$ cat config.mk
export PLATFORM = asap7
export DESIGN_NAME = demap_mode_sched
export DESIGN_NICKNAME = d
export VERILOG_FILES = /design/src/rtl/demap_mode_sched.sv
export SDC_FILE = /design/constraint.sdc
export NUM_CORES = 1
export LEC_CHECK = 0
export ABC_AREA = 1
export BUFFER_PORTS_ARGS = -buffer_cell BUFx2_ASAP7_75t_R
export CORE_MARGIN = 1.5
export CORE_UTILIZATION = 50
export CORNER = BC
export CTS_CLUSTER_DIAMETER = 40
export DETAILED_ROUTE_END_ITERATION = 8
export PLACE_DENSITY = 0.72
export REMOVE_ABC_BUFFERS = 1
export SYNTH_ARGS = -nofsm -noshare
export SYNTH_HDL_FRONTEND = slang
export SYNTH_SLANG_ARGS = --single-unit
$ cat constraint.sdc
# times in ps, capacitances in fF
create_clock -name CLK_I -period 350 [get_ports CLK_I]
set_input_delay 0 -clock CLK_I [delete_from_list [all_inputs] [get_ports CLK_I]]
set_output_delay 0 -clock CLK_I [all_outputs]
set_load 2 [all_outputs]
$ cat src/rtl/demap_mode_sched.sv
// Frame sequencer and QAM/QPSK mode controller ahead of the symbol demapper.
// Optional build macro DEMAP_MODE_HYST_EN: a mode switch needs two consecutive qualifying frames.
module demap_mode_sched #(
    parameter int unsigned N_SC   = 52,
    parameter int unsigned N_SYM  = 8,
    parameter int unsigned ERR_HI = 16,
    parameter int unsigned ERR_LO = 2,
    parameter int unsigned ERRW   = 16
) (
    input  logic            CLK_I,
    input  logic            RST_I,
    input  logic            CYC_I,
    input  logic            STB_I,
    input  logic            WE_I,
    output logic            ACK_O,
    input  logic [3:0]      DAT_I,
    output logic            CYC_O,
    output logic            STB_O,
    output logic            WE_O,
    input  logic            ACK_I,
    output logic [3:0]      DAT_O,
    output logic            QAM,
    output logic            QPSK,
    output logic            PIL_O,
    input  logic            ERR_V_I,
    input  logic            ERR_I,
    input  logic            FORCE_EN,
    input  logic            FORCE_QAM,
    output logic            FRM_DONE,
    output logic [ERRW-1:0] ERR_CNT
);

    localparam int unsigned SCW  = $clog2(N_SC);
    localparam int unsigned SYMW = (N_SYM > 1) ? $clog2(N_SYM) : 1;

    typedef enum logic [1:0] {IDLE, RUN, DRAIN, EVAL} state_t;

    state_t            r_state;
    logic [SCW-1:0]    r_sc_cnt;
    logic [SYMW-1:0]   r_sym_cnt;
    logic [ERRW-1:0]   r_frame_err;
    logic [2:0]        r_quiet;
`ifdef DEMAP_MODE_HYST_EN
    logic              r_pend;
`endif

    logic w_halt;
    logic w_pilot;
    logic w_sc_wrap;
    logic w_last_sym;
    logic w_err_hit;
    logic w_flushed;
    logic w_switch;

    assign w_halt     = STB_O & ~ACK_I;
    assign ACK_O      = CYC_I & STB_I & WE_I & ~w_halt & (r_state == RUN);
    assign WE_O       = STB_O;
    assign w_pilot    = (r_sc_cnt == SCW'(5))  | (r_sc_cnt == SCW'(19)) |
                        (r_sc_cnt == SCW'(30)) | (r_sc_cnt == SCW'(44));
    assign w_sc_wrap  = (r_sc_cnt == SCW'(N_SC - 1));
    assign w_last_sym = (r_sym_cnt == SYMW'(N_SYM - 1));
    assign w_err_hit  = ERR_V_I & ERR_I & (r_state != EVAL);
    // Demapper pipeline is considered flushed once ERR_V_I has been quiet for 4 cycles.
    assign w_flushed  = ~STB_O & (r_quiet == 3'd4);
    assign w_switch   = (QAM  & (r_frame_err > ERRW'(ERR_HI))) |
                        (QPSK & (r_frame_err < ERRW'(ERR_LO)));

    always_ff @(posedge CLK_I) begin
        if (RST_I) begin
            r_state     <= IDLE;
            r_sc_cnt    <= '0;
            r_sym_cnt   <= '0;
            r_frame_err <= '0;
            r_quiet     <= '0;
            CYC_O       <= 1'b0;
            STB_O       <= 1'b0;
            DAT_O       <= '0;
            QAM         <= 1'b1;
            QPSK        <= 1'b0;
            PIL_O       <= 1'b0;
            FRM_DONE    <= 1'b0;
            ERR_CNT     <= '0;
`ifdef DEMAP_MODE_HYST_EN
            r_pend      <= 1'b0;
`endif
        end else begin
            PIL_O    <= 1'b0;
            FRM_DONE <= 1'b0;

            if (ERR_V_I)
                r_quiet <= '0;
            else if (r_quiet != 3'd4)
                r_quiet <= r_quiet + 3'd1;

            if (w_err_hit && (r_frame_err != '1))
                r_frame_err <= r_frame_err + ERRW'(1);

            // Pilots are swallowed; data beats are forwarded one cycle later.
            if (ACK_O && !w_pilot) begin
                STB_O <= 1'b1;
                DAT_O <= DAT_I;
            end else if (ACK_I) begin
                STB_O <= 1'b0;
            end
            if (ACK_O && w_pilot)
                PIL_O <= 1'b1;

`ifdef DEMAP_MODE_HYST_EN
            if (FORCE_EN)
                r_pend <= 1'b0;
`endif

            case (r_state)
                IDLE: begin
                    if (FORCE_EN) begin
                        QAM  <= FORCE_QAM;
                        QPSK <= ~FORCE_QAM;
                    end
                    if (CYC_I) begin
                        r_state   <= RUN;
                        CYC_O     <= 1'b1;
                        r_sc_cnt  <= '0;
                        r_sym_cnt <= '0;
                    end
                end
                RUN: begin
                    if (ACK_O) begin
                        if (w_sc_wrap) begin
                            r_sc_cnt  <= '0;
                            r_sym_cnt <= r_sym_cnt + SYMW'(1);
                            if (w_last_sym)
                                r_state <= DRAIN;
                        end else begin
                            r_sc_cnt <= r_sc_cnt + SCW'(1);
                        end
                    end else if (!CYC_I) begin
                        r_state <= DRAIN;
                    end
                end
                DRAIN: begin
                    if (w_flushed) begin
                        CYC_O   <= 1'b0;
                        r_state <= EVAL;
                    end
                end
                EVAL: begin
                    ERR_CNT     <= r_frame_err;
                    r_frame_err <= '0;
                    FRM_DONE    <= 1'b1;
                    if (FORCE_EN) begin
                        QAM  <= FORCE_QAM;
                        QPSK <= ~FORCE_QAM;
                    end else begin
`ifdef DEMAP_MODE_HYST_EN
                        if (w_switch) begin
                            if (r_pend) begin
                                QAM    <= ~QAM;
                                QPSK   <= ~QPSK;
                                r_pend <= 1'b0;
                            end else begin
                                r_pend <= 1'b1;
                            end
                        end else begin
                            r_pend <= 1'b0;
                        end
`else
                        if (w_switch) begin
                            QAM  <= ~QAM;
                            QPSK <= ~QPSK;
                        end
`endif
                    end
                    if (CYC_I) begin
                        r_state   <= RUN;
                        CYC_O     <= 1'b1;
                        r_sc_cnt  <= '0;
                        r_sym_cnt <= '0;
                    end else begin
                        r_state <= IDLE;
                    end
                end
                default: r_state <= IDLE;
            endcase
        end
    end

endmodule

Word level (Yosys, flattened, before mapping)
Cells that the tools add are included.
{"block": "classes", "order_cmp": 2, "n_eq_ne": 23, "n_reduce_logical": 17, "bitwise": 20, "mux": 31, "n_addsub": 4}
{"operator": "$mux 6", "count": 3}
{"operator": "$add 16x1->16 const B", "count": 1}
{"operator": "$gt 16x5->1 const B", "count": 1}
{"operator": "$lt 16x2->1 const B", "count": 1}
{"operator": "$ne 16x16->1 const B", "count": 1}
{"operator": "$ne 3x3->1 const B", "count": 5}
{"operator": "$mux 1", "count": 13}
{"operator": "$eq 6x5->1 const B", "count": 2}
{"operator": "$eq 6x6->1 const B", "count": 2}
{"operator": "$mux 2", "count": 6}
{"operator": "$ne 2x2->1 const B", "count": 6}
{"operator": "$pmux 6 s2", "count": 1}
{"operator": "$and 1x1->1", "count": 10}
{"operator": "$mux 3", "count": 3}
{"operator": "$reduce_and 3->1", "count": 3}
{"operator": "$pmux 2 s4", "count": 1}
{"operator": "$reduce_bool 2->1", "count": 4}
{"operator": "$add 3x1->3 const B", "count": 2}
{"operator": "$add 6x1->6 const B", "count": 1}
{"operator": "$eq 3x3->1 const B", "count": 2}
{"operator": "$eq 6x3->1 const B", "count": 1}
{"operator": "$not 1->1", "count": 6}
{"operator": "$pmux 1 s2", "count": 3}
{"operator": "$pmux 3 s2", "count": 1}
{"operator": "10 further kinds", "count": 18}
{"block": "word_totals", "out_inout_bits": 28, "regBits": 56, "elab_cells": 110}

Logic depth before layout (Yosys ltp)
Gate-level depths: netlist (run 1).
{"block": "depth", "depth_word": 7, "ltp_mapped": 10, "ltp_nobuf": 10}

Worst setup path after synthesis (run 1)
OpenSTA, ideal clock, no wires.
{"block": "synth_timing", "kind": "reg2reg", "from": "register r_frame_err[0]", "to": "register r_frame_err[2]", "arrival_ps": 202.7, "required_ps": 334.7, "setup_ps": 15.3, "n_path_buf": 1, "synth_period_minus_slack_ps": 217.9, "stages_incl_launch_ff": 10, "slack_ps": 132.1, "path_cell_list": "DFFHQNx1 NOR2x2 NAND2x2 NOR2x2 NAND3x2 NOR2x2 AOI21x1 BUFx6f AOI21x1 NOR2x2"}
{"block": "synth_between", "elab_chain_len": 2}
{"element": "from (decl)", "line_no": "41", "source": "logic [ERRW-1:0] r_frame_err;"}
{"element": "from (signal assigned)", "line_no": "96", "source": "r_frame_err <= r_frame_err + ERRW'(1);"}
{"element": "parallel branches: the longest is 2 deep, another holds $add 16x1->16"}
Parallel ways; which one is timed is not known.
A chain may end at the register's enable or synchronous reset.

Final worst setup path (run 1)
{"block": "layout_timing", "from": "register r_frame_err[0]", "to": "register r_frame_err[12]"}
Same word-level chain as after synthesis.

==> results of run 1 <==
## cell type report
class / count / area (um2) / share of cell area
Multi-Input combinational cell: 222 / 23.9 / 0.457
Sequential cell: 56 / 16.3 / 0.313
Timing Repair Buffer: 80 / 5.86 / 0.112
Inverter: 76 / 3.38 / 0.0648
Tap cell: 68 / 1.98 / 0.0380
Clock buffer: 7 / 0.714 / 0.0137
Clock inverter: 1 / 0.117 / 0.00223
## worst reg2reg max path: cells and delay by family, from the launching register on
| family | cells | stage delay (ps) |
|---|---|---|
| AO/OA/AOI/OAI | 2 | 43 |
| buffers and inverters | 1 | 30 |
| AND/OR/NAND/NOR | 6 | 101 |
| flip-flops | 1 | 59 |
## cells in the mapped netlist
cell type   n  area, um2
INVx2       2      0.117
NAND2x2     1      0.146
INVx1      73       3.19
NAND2x1    38       3.32
AND4x1      2      0.204
NOR2x1     38       3.32
AND5x1      1      0.117
OA211x2     1      0.117
OR2x2       2      0.175
AO221x1     2      0.292
DFFHQNx1   56       16.3
AND3x1     10      0.875
AOI211x1    1      0.175
NAND3x1     8       1.28
AO21x1     11      0.962
BUFx6f      1      0.146
NAND3x2     1      0.292
OR3x1       1     0.0875
AO22x1     16       2.10
XOR2x2      7       1.12
OAI21x1    19       2.22
NOR2x2      8       1.17
BUFx2       9      0.656
INVx3       1     0.0729
AND4x2      1      0.117
AND2x2     13       1.14
OA21x2      6      0.612
AOI21x1    29       3.38
OR5x1       1      0.117
OR4x1       5      0.510
## worst min path at each step
| stage | startpoint | end | slack [ps] | cells past startpoint |
|---|---|---|---|---|
| after floorplan | RST_I | DAT_O[0] | -5 | 1 |
| after CTS | CYC_I | r_state[1] | 0.1 | 4 |
| after detailed placement | DAT_I[1] | DAT_O[1] | 21 | 3 |
| after global routing | FORCE_EN | QPSK | 5 | 6 |
| after global placement | DAT_I[1] | DAT_O[1] | 21 | 3 |
| final | FORCE_EN | QPSK | 4 | 6 |
## metal layers
metal,track usage,up-vias,wire length (um)
M6,0,0,0
M3,0.129,128,369
M1,-,1308,-
M5,0.0191,0,29
M7,0,-,0
M4,0.0199,24,66
M2,0.157,1641,331
## report_power, final
group	internal, mW	switching [mW]
registers	0.250	0.00827
clock network	0.0493	0.0817
logic	0.0360	0.0552
total	0.336	0.145
## registers in the layout, summed over array words and instances (netlist names)
name         cells
r_state          2
CYC_O            1
ERR_CNT         16
QAM              1
r_sc_cnt         6
FRM_DONE         1
r_sym_cnt        3
PIL_O            1
STB_O            1
r_frame_err     16
QPSK             1
r_quiet          3
DAT_O            4
## cells by family (layout without fill, tap and decap cells)
kind of cell | Yosys count | in the layout | share of synthesized area
AOI/OAI and AO/OA | 85 | 85 | 0.222
xor gates and xnor gates | 7 | 7 | 0.0253
buffers and inverters | 86 | 164 | 0.0943
DFF | 56 | 56 | 0.368
and+or+nand+nor | 130 | 130 | 0.290
==> qor.csv, run 1 <==
metric;value;unit
Max Fclk;4130;MHz
setup bufs post-CTS;0;
unrepaired setup endpoints after global routing;no;
FF-to-FF setup slack;108;ps
CTS tree;done;
Reg2Reg Depth;9;
Overall Power;481;uW
WP buf/inv;1;
DPL Wire Length;585;um
max-cap viol count;0;
Layout area overhead;17.7;%
Total Wirelength;795;um
clk sinks;56;
Critical path origin;r_frame_err[0];
CTS buffer count;5;
Most common cell on crit path;NOR2x2;
startpoint types;flip-flop;
Yosys cell types;30;
Die H;12.4;um
detailed-router iteration count before antenna repair;2;
placed cells;465;
hold slack final;4.07;ps
sequential fraction of the synthesis area;0.368;
Final ANT Viol Nets;0;
post-layout instance area;52.2;um2
fin. max-slew vios;0;
die area;154;um2
final core utilization;0.606;
n_diodes;0;
Final WS setup;108;ps
first-pass GRT wire length;1360;um
Static Leak;31.1;nW
IO Count;42;
share of layout cells above drive strength 1;0.296;
Hold Crit Class;in -> reg;
largest net degree at the start of global routing;21;
CP arrival;277;ps
commonest non-fill, non-tap cell in the layout;BUFx2;
Tcrit/Tclk final;0.692;
total global routing overflow;0;
Vias/cell;6.08;
vias in the first global route;3002;
DR WL/cell;1.56;um
status;completed;
reg-to-reg startpoint;r_frame_err[0];
crit path cell chain;NOR2x2 > NAND2x2 > NOR2x2 > NAND3x2 > NOR2x2 > AOI21x1 > BUFx3 > AOI21x1 > NOR2x2;
Stages on worst setup path;9;
Post-CTS Resized;0;
R2R Path End;r_frame_err[12];
Worst Setup Path Type;reg -> reg;
Synth Register Bits;56;
Final Hold Viols;0;
CP required;385;ps
Worst path max stage delay;59;ps
worst skew pair latency;44;ps
fin cells;510;
Critical Path Sink;r_frame_err[12];
Core Area;86.3;um2
most frequent cells in the layout;BUFx2 (83), INVx1 (73), DFFHQNx1 (56);
placed cell area;48.7;um2
Syn Inst Count;364;
port bufs;41;
clock-pin slew on the worst setup and hold paths;38;ps
fin crit period;242;ps
Slew headroom;0.694;
Post-route DRC;0;
synthesized cell area;44.4;um2
RD Place Congestion;0.521;
Die W;12.4;um
Initial Util;0.514;
Worst-Margin Slew;97.9;ps
Peak VDD IR;0.00318;V
Clock Skews;4.81;ps
DR vias;3101;
P per Cell Area;9210;nW/um2
syn_area_per_cell;0.122;um2
gr usage total;0.0668;
row count;34;
fill count;494;
Max Fanout on Critical Path;10;
delay-heaviest family, CP;simple AND/OR/NAND/NOR gates;
CTS max path bufs;2;
Critical-path top delay cell;DFFHQNx1;
Iter 0 DRT Violations;62;
layout net count;455;
Setup TNS;0;ps
Worst setup EP type;flip-flop;
setup violation total in the final timing report;0;
Warnings, synthesis;1;
CTS HTree Levels;2;
pre-CTS setup slack;112;ps
CTS Hold Bufs;36;
root buffer cell;BUFx2;
No activity file was read; power rests on OpenSTA's default activity.
==> run 2, diff against run 1 <==
Clock period 350 ps to 240 ps, I/O delays scaled along.
==> run 2 against run 1 <==
Worst hold slack got worse by 1.0 ps. Final area up 0.81%. First-iteration DRC count fell by 6.5%. Non-clock buffer count grew 3.
==> qor.csv, run 2 (synthesis results as in run 1) <==
metric;value;unit;change
DR vias;3092;;was 3101
delay-heaviest family, CP;simple AND/OR/NAND/NOR gates;;unchanged
gr usage total;0.0647;;was 0.0668
Die W;12.4;um;unchanged
Final ANT Viol Nets;0;;unchanged
n_diodes;0;;unchanged
Vias/cell;6.03;;was 6.08
final core utilization;0.611;;was 0.606
Peak VDD IR;0.00476;V;was 0.00318 V
first-pass GRT wire length;1310;um;was 1360 um
P per Cell Area;13800;nW/um2;was 9210 nW/um2
fin. max-slew vios;0;;unchanged
CTS tree;done;;unchanged
vias in the first global route;2959;;was 3002
Hold Crit Class;in -> reg;;unchanged
Layout area overhead;18.7;%;was 17.7%
row count;34;;unchanged
Worst Setup Path Type;reg -> reg;;unchanged
status;completed;;unchanged
Die H;12.4;um;unchanged
IO Count;42;;unchanged
Hold EP;r_state[1];;was QPSK
detailed-router iteration count before antenna repair;2;;unchanged
Max Fanout on Critical Path;11;;was 10
CP required;273;ps;was 385 ps
Worst-Margin Slew;98.3;ps;was 97.9 ps
fin crit period;224;ps;was 242 ps
largest net degree at the start of global routing;20;;was 21
max-cap viol count;0;;unchanged
Worst path max stage delay;57;ps;was 59 ps
clock-pin slew on the worst setup and hold paths;40;ps;was 38 ps
Initial Util;0.514;;unchanged
setup violation total in the final timing report;0;;unchanged
Tcrit/Tclk final;0.933;;was 0.692
worst hold path depth;4;;was 6
Slew headroom;0.693;;was 0.694
Static Leak;31.6;nW;was 31.1 nW
FF-to-FF setup slack;16;ps;was 108 ps
setup bufs post-CTS;0;;unchanged
Reg2Reg Depth;9;;unchanged
Hold Startpoint;CYC_I;;was FORCE_EN
Total Wirelength;787;um;was 795 um
commonest non-fill, non-tap cell in the layout;BUFx2;;unchanged
CTS HTree Levels;2;;unchanged
worst skew pair latency;46;ps;was 44 ps
Worst setup EP type;flip-flop;;unchanged
CTS buffer count;5;;unchanged
startpoint types;flip-flop;;unchanged
Clock Skews;6.00;ps;was 4.81 ps
die area;154;um2;unchanged
WP buf/inv;1;;unchanged
crit path cell chain;NOR2x2 > NAND2x2 > NOR2x2 > NAND3x2 > NOR2x2 > AOI21x1 > BUFx3 > NAND3x1 > AOI21x1;;was NOR2x2 > NAND2x2 > NOR2x2 > NAND3x2 > NOR2x2 > AOI21x1 > BUFx3 > AOI21x1 > NOR2x2
Overall Power;726;uW;was 481 uW
clk sinks;56;;unchanged
most frequent cells in the layout;BUFx2 (83), INVx1 (73), DFFHQNx1 (56);;unchanged
Largest regs;ERR_CNT x16, r_frame_err x16, r_sc_cnt x6;;unchanged
Critical-path top delay cell;DFFHQNx1;;unchanged
Core Area;86.3;um2;unchanged
DR WL/cell;1.53;um;was 1.56 um
RD Place Congestion;0.532;;was 0.521
Iter 0 DRT Violations;58;;was 62
layout net count;458;;was 455
total global routing overflow;0;;unchanged
unrepaired setup endpoints after global routing;no;;unchanged
port bufs;41;;unchanged
Max Fclk;4460;MHz;was 4130 MHz
DPL Wire Length;579;um;was 585 um
root buffer cell;BUFx2;;unchanged
CTS max path bufs;2;;unchanged
CP arrival;257;ps;was 277 ps
R2R Path End;r_frame_err[5];;was r_frame_err[12]
share of layout cells above drive strength 1;0.301;;was 0.296
reg-to-reg startpoint;r_frame_err[1];;was r_frame_err[0]
Final Hold Viols;0;;unchanged
Post-route DRC;0;;unchanged
Most common cell on crit path;NOR2x2;;unchanged
## run 2: per-layer routing
metal / wire (um) / vias to the layer above / global-route usage
M1: - / 1313 / -
M2: 326 / 1651 / 0.147
M3: 369 / 104 / 0.127
M4: 59 / 24 / 0.0207
M5: 32 / 0 / 0.0205
M6: 0 / 0 / 0
M7: 0 / - / 0
## run 2: how the worst max path moves through the flow
stage,slack (ps),startpoint,end,cells after the start
5_1_grt,9,r_frame_err[1],r_frame_err[5],9
3_3_place_gp,27,r_frame_err[1],r_frame_err[3],9
6_report,16,r_frame_err[1],r_frame_err[5],9
3_5_place_dp,22,r_frame_err[1],r_frame_err[3],9
4_1_cts,18,r_frame_err[1],r_frame_err[5],9
2_1_floorplan,-5,r_frame_err[0],r_frame_err[0],8
## run 2: where the power goes
group,switching (mW),leakage (nW),internal (mW)
sequential,0.0114,9.18,0.365
clock,0.120,0.799,0.0940
combinational,0.0813,21.6,0.0541
total,0.213,31.6,0.513
## run 2: layout make-up
type | count | area (um2)
tap | 68 | 1.98
clock inverter | 1 | 0.102
sequential | 56 | 16.3
clock buffer | 7 | 0.875
timing repair buffer | 83 | 6.14
fill | 487 | 33.6
multi-input combinational | 222 | 23.9
inverter | 76 | 3.38
## run 2: worst reg2reg max path: stages, from the launching register on
cell and delay, ps:
DFFHQNx1 57, NOR2x2 22, NAND2x2 21, NOR2x2 16
NAND3x2 19, NOR2x2 13, AOI21x1 15, BUFx3 26
NAND3x1 14, AOI21x1 10
## run 2: stage by stage
stage / setup TNS [ps] / cells / worst slack [ps] / hold slack, ps / instance area (um2)
after floorplan: -5.00 / 354 / -5.00 / -5.27 / 43.6
after global placement: 0 / 469 / 26.7 / 20.5 / 49.1
after detailed placement: 0 / 469 / 22.0 / 20.5 / 49.1
after CTS: 0 / 513 / 18.5 / 2.74 / 52.7
after global routing: 0 / 513 / 8.72 / 1.80 / 52.7
final: 0 / 513 / 16.0 / 3.05 / 52.7
## run 2: timing repair
action / 4_1_cts / 5_1_grt
hold buffers: 36 / 0
setup endpoints to repair: 0 / 0
endpoints found under the hold margin: 19 / 0
gates resized for setup: 0 / 0
==> run 3, diff against run 2 <==
Settings changed: CORE_UTILIZATION 50 to 45, PLACE_DENSITY 0.72 to 0.66.
==> run 3 against run 2 <==
Clock skew decreased by 0.69 ps. Sequential power about the same. Wire length increased by 2.5%. Flip-flop and latch count unchanged. Die area increased by 8.4%. Clock power decreased by 17%. Final area increased by 0.17%. Cell count increased by 1.2%. Register-to-register slack about the same. Worst hold slack improved by 2.4 ps. Sequential share of layout area decreased by 0.051 points. Critical endpoint is now r_frame_err[0]. Highest routed layer unchanged.
==> qor.csv, run 3 (synthesis results as in run 1) <==
metric;value;unit;change
M2 wire length;344;um;was 326 um
Final WS setup;16.7;ps;was 16.0 ps
Int Power;488;uW;was 513 uW
startpoint types;flip-flop;;unchanged
n_diodes;0;;unchanged
Overall Power;695;uW;was 726 uW
layout net count;460;;was 458
Largest regs;ERR_CNT x16, r_frame_err x16, r_sc_cnt x6;;unchanged
fin. max-slew vios;0;;unchanged
most frequent cells in the layout;BUFx2 (85), INVx1 (73), DFFHQNx1 (56);;was BUFx2 (83), INVx1 (73), DFFHQNx1 (56)
CTS HTree Levels;2;;unchanged
Peak VDD IR;0.00352;V;was 0.00476 V
Final ANT Viol Nets;0;;unchanged
fill count;535;;was 487
commonest non-fill, non-tap cell in the layout;BUFx2;;unchanged
Post-CTS Resized;0;;unchanged
Hold Startpoint;FORCE_EN;;was CYC_I
Reg2Reg Depth;9;;unchanged
row count;36;;was 34
Max Fclk;4480;MHz;was 4460 MHz
Total Wirelength;807;um;was 787 um
Final Hold Viols;0;;unchanged
Worst-Margin Slew;99.3;ps;was 98.3 ps
worst hold path depth;6;;was 4
delay-heaviest family, CP;simple AND/OR/NAND/NOR gates;;unchanged
Critical-path top delay cell;DFFHQNx1;;unchanged
wire length on M3;374;um;was 369 um
placed cell area;49.2;um2;was 49.1 um2
Post-route DRC;0;;unchanged
Tcrit/Tclk final;0.931;;was 0.933
reg-to-reg startpoint;r_frame_err[1];;unchanged
CP arrival;255;ps;was 257 ps
share of power burned in the clock network;0.257;;was 0.295
Max Used Layer;M5;;unchanged
Hold Crit Class;in -> reg;;unchanged
Iter 0 DRT Violations;81;;was 58
Vias/cell;5.97;;was 6.03
post-layout instance area;52.8;um2;was 52.7 um2
unrepaired setup endpoints after global routing;no;;unchanged
die area;167;um2;was 154 um2
total global routing overflow;0;;unchanged
FF-to-FF setup slack;17;ps;was 16 ps
share of layout cells above drive strength 1;0.304;;was 0.301
pre-CTS setup slack;21.9;ps;was 22.0 ps
gr usage total;0.0618;;was 0.0647
Slew headroom;0.690;;was 0.693
Die H;12.9;um;was 12.4 um
DR WL/cell;1.55;um;was 1.53 um
Most common cell on crit path;NOR2x2;;unchanged
WP buf/inv;1;;unchanged
first-pass GRT wire length;1370;um;was 1310 um
Setup TNS;0;ps;unchanged
clk sinks;56;;unchanged
largest net degree at the start of global routing;20;;unchanged
Clock Skews;5.31;ps;was 6.00 ps
P per Cell Area;13200;nW/um2;was 13800 nW/um2
DR vias;3096;;was 3092
Sw Ratio;0.297;;was 0.293
detailed-router iteration count before antenna repair;2;;unchanged
CTS Hold Bufs;37;;was 36
switching power;207;uW;was 213 uW
CTS tree;done;;unchanged
Worst Setup Path Type;reg -> reg;;unchanged
DPL Wire Length;595;um;was 579 um
port bufs;41;;unchanged
vias in the first global route;3040;;was 2959
max-cap viol count;0;;unchanged
Hold EP;QPSK;;was r_state[1]
Max Fanout on Critical Path;17;;was 11
routed wl M4;56;um;was 59 um
fin crit period;223;ps;was 224 ps
Seq pwr share;0.539;;was 0.519
Multi-input gate area;23.9;um2;unchanged
R2R Path End;r_frame_err[0];;was r_frame_err[5]
Worst setup EP type;flip-flop;;unchanged
CTS max path bufs;2;;unchanged
status;completed;;unchanged
Static Leak;31.6;nW;about the same
root buffer cell;BUFx2;;unchanged
Initial Util;0.462;;was 0.514
Reg area;16.3;um2;unchanged
IO Count;42;;unchanged
crit path cell chain;NOR2x2 > NAND2x2 > NOR2x2 > NAND3x2 > NOR2x2 > AOI21x1 > BUFx6f > XOR2x2 > NOR2x1;;was NOR2x2 > NAND2x2 > NOR2x2 > NAND3x2 > NOR2x2 > AOI21x1 > BUFx3 > NAND3x1 > AOI21x1
Core Area;96.1;um2;was 86.3 um2
combinational power share;0.205;;was 0.186
RD Place Congestion;0.514;;was 0.532
CTS buffer count;5;;unchanged
setup bufs post-CTS;0;;unchanged
Worst path max stage delay;56;ps;was 57 ps
Die W;12.9;um;was 12.4 um
worst skew pair latency;45;ps;was 46 ps
CP required;272;ps;was 273 ps
setup violation total in the final timing report;0;;unchanged
Layout area overhead;18.9;%;was 18.7%
clock-pin slew on the worst setup and hold paths;38;ps;was 40 ps
run 3: changes by cell type in the layout (fill, tap and decap cells not counted):
cell / delta
BUFx12: +1
BUFx6f: +1
INVx3: +1
BUFx2: +2
BUFx24: -1
BUFx3: -1
INVx5: -1
run 3: worst max path at each step:
stage | cells past startpoint | slack [ps] | to | start
floorplan | 8 | -5 | r_frame_err[0] | r_frame_err[0]
global placement | 9 | 25 | r_frame_err[0] | r_frame_err[1]
detailed placement | 9 | 22 | r_frame_err[0] | r_frame_err[1]
CTS | 9 | 18 | r_frame_err[0] | r_frame_err[1]
global route | 9 | 10 | r_frame_err[0] | r_frame_err[1]
finish | 9 | 17 | r_frame_err[0] | r_frame_err[1]
run 3: metal layers:
metal	global-route usage	vias up
M7	0	-
M6	0	0
M5	0.0182	0
M4	0.0201	28
M3	0.121	98
M2	0.142	1653
M1	-	1317
run 3: worst register-to-register path, stage delays in order (launching register included):
cell	delay [ps]
DFFHQNx1	56
NOR2x2	22
NAND2x2	21
NOR2x2	15
NAND3x2	19
NOR2x2	13
AOI21x1	11
BUFx6f	20
XOR2x2	29
NOR2x1	7
run 3: power groups by stage:
stage | registers (mW) | logic, mW | clock network [mW]
finish | 0.374 | 0.142 | 0.178
global route | 0.375 | 0.150 | 0.191
CTS | 0.374 | 0.143 | 0.182
detailed placement | 0.388 | 0.128 | 0
global placement | 0.388 | 0.128 | 0
floorplan | 0.390 | 0.0970 | 0
run 3: per-stage QoR:
stage / instances / hold WS, ps / util
after floorplan: 354 / -5.27 / -
after global placement: 473 / 20.6 / 0.513
after detailed placement: 473 / 20.5 / 0.513
after CTS: 518 / 0.424 / 0.548
after global routing: 519 / 5.46 / 0.549
final: 519 / 5.43 / 0.549
run 3: final cells by class:
type,instances,share of cell area
Multi-Input combinational cell,222,0.452
Clock inverter,1,0.00138
Clock buffer,7,0.0127
Sequential cell,56,0.310
Timing Repair Buffer,85,0.120
Inverter,76,0.0641
Tap cell,72,0.0398
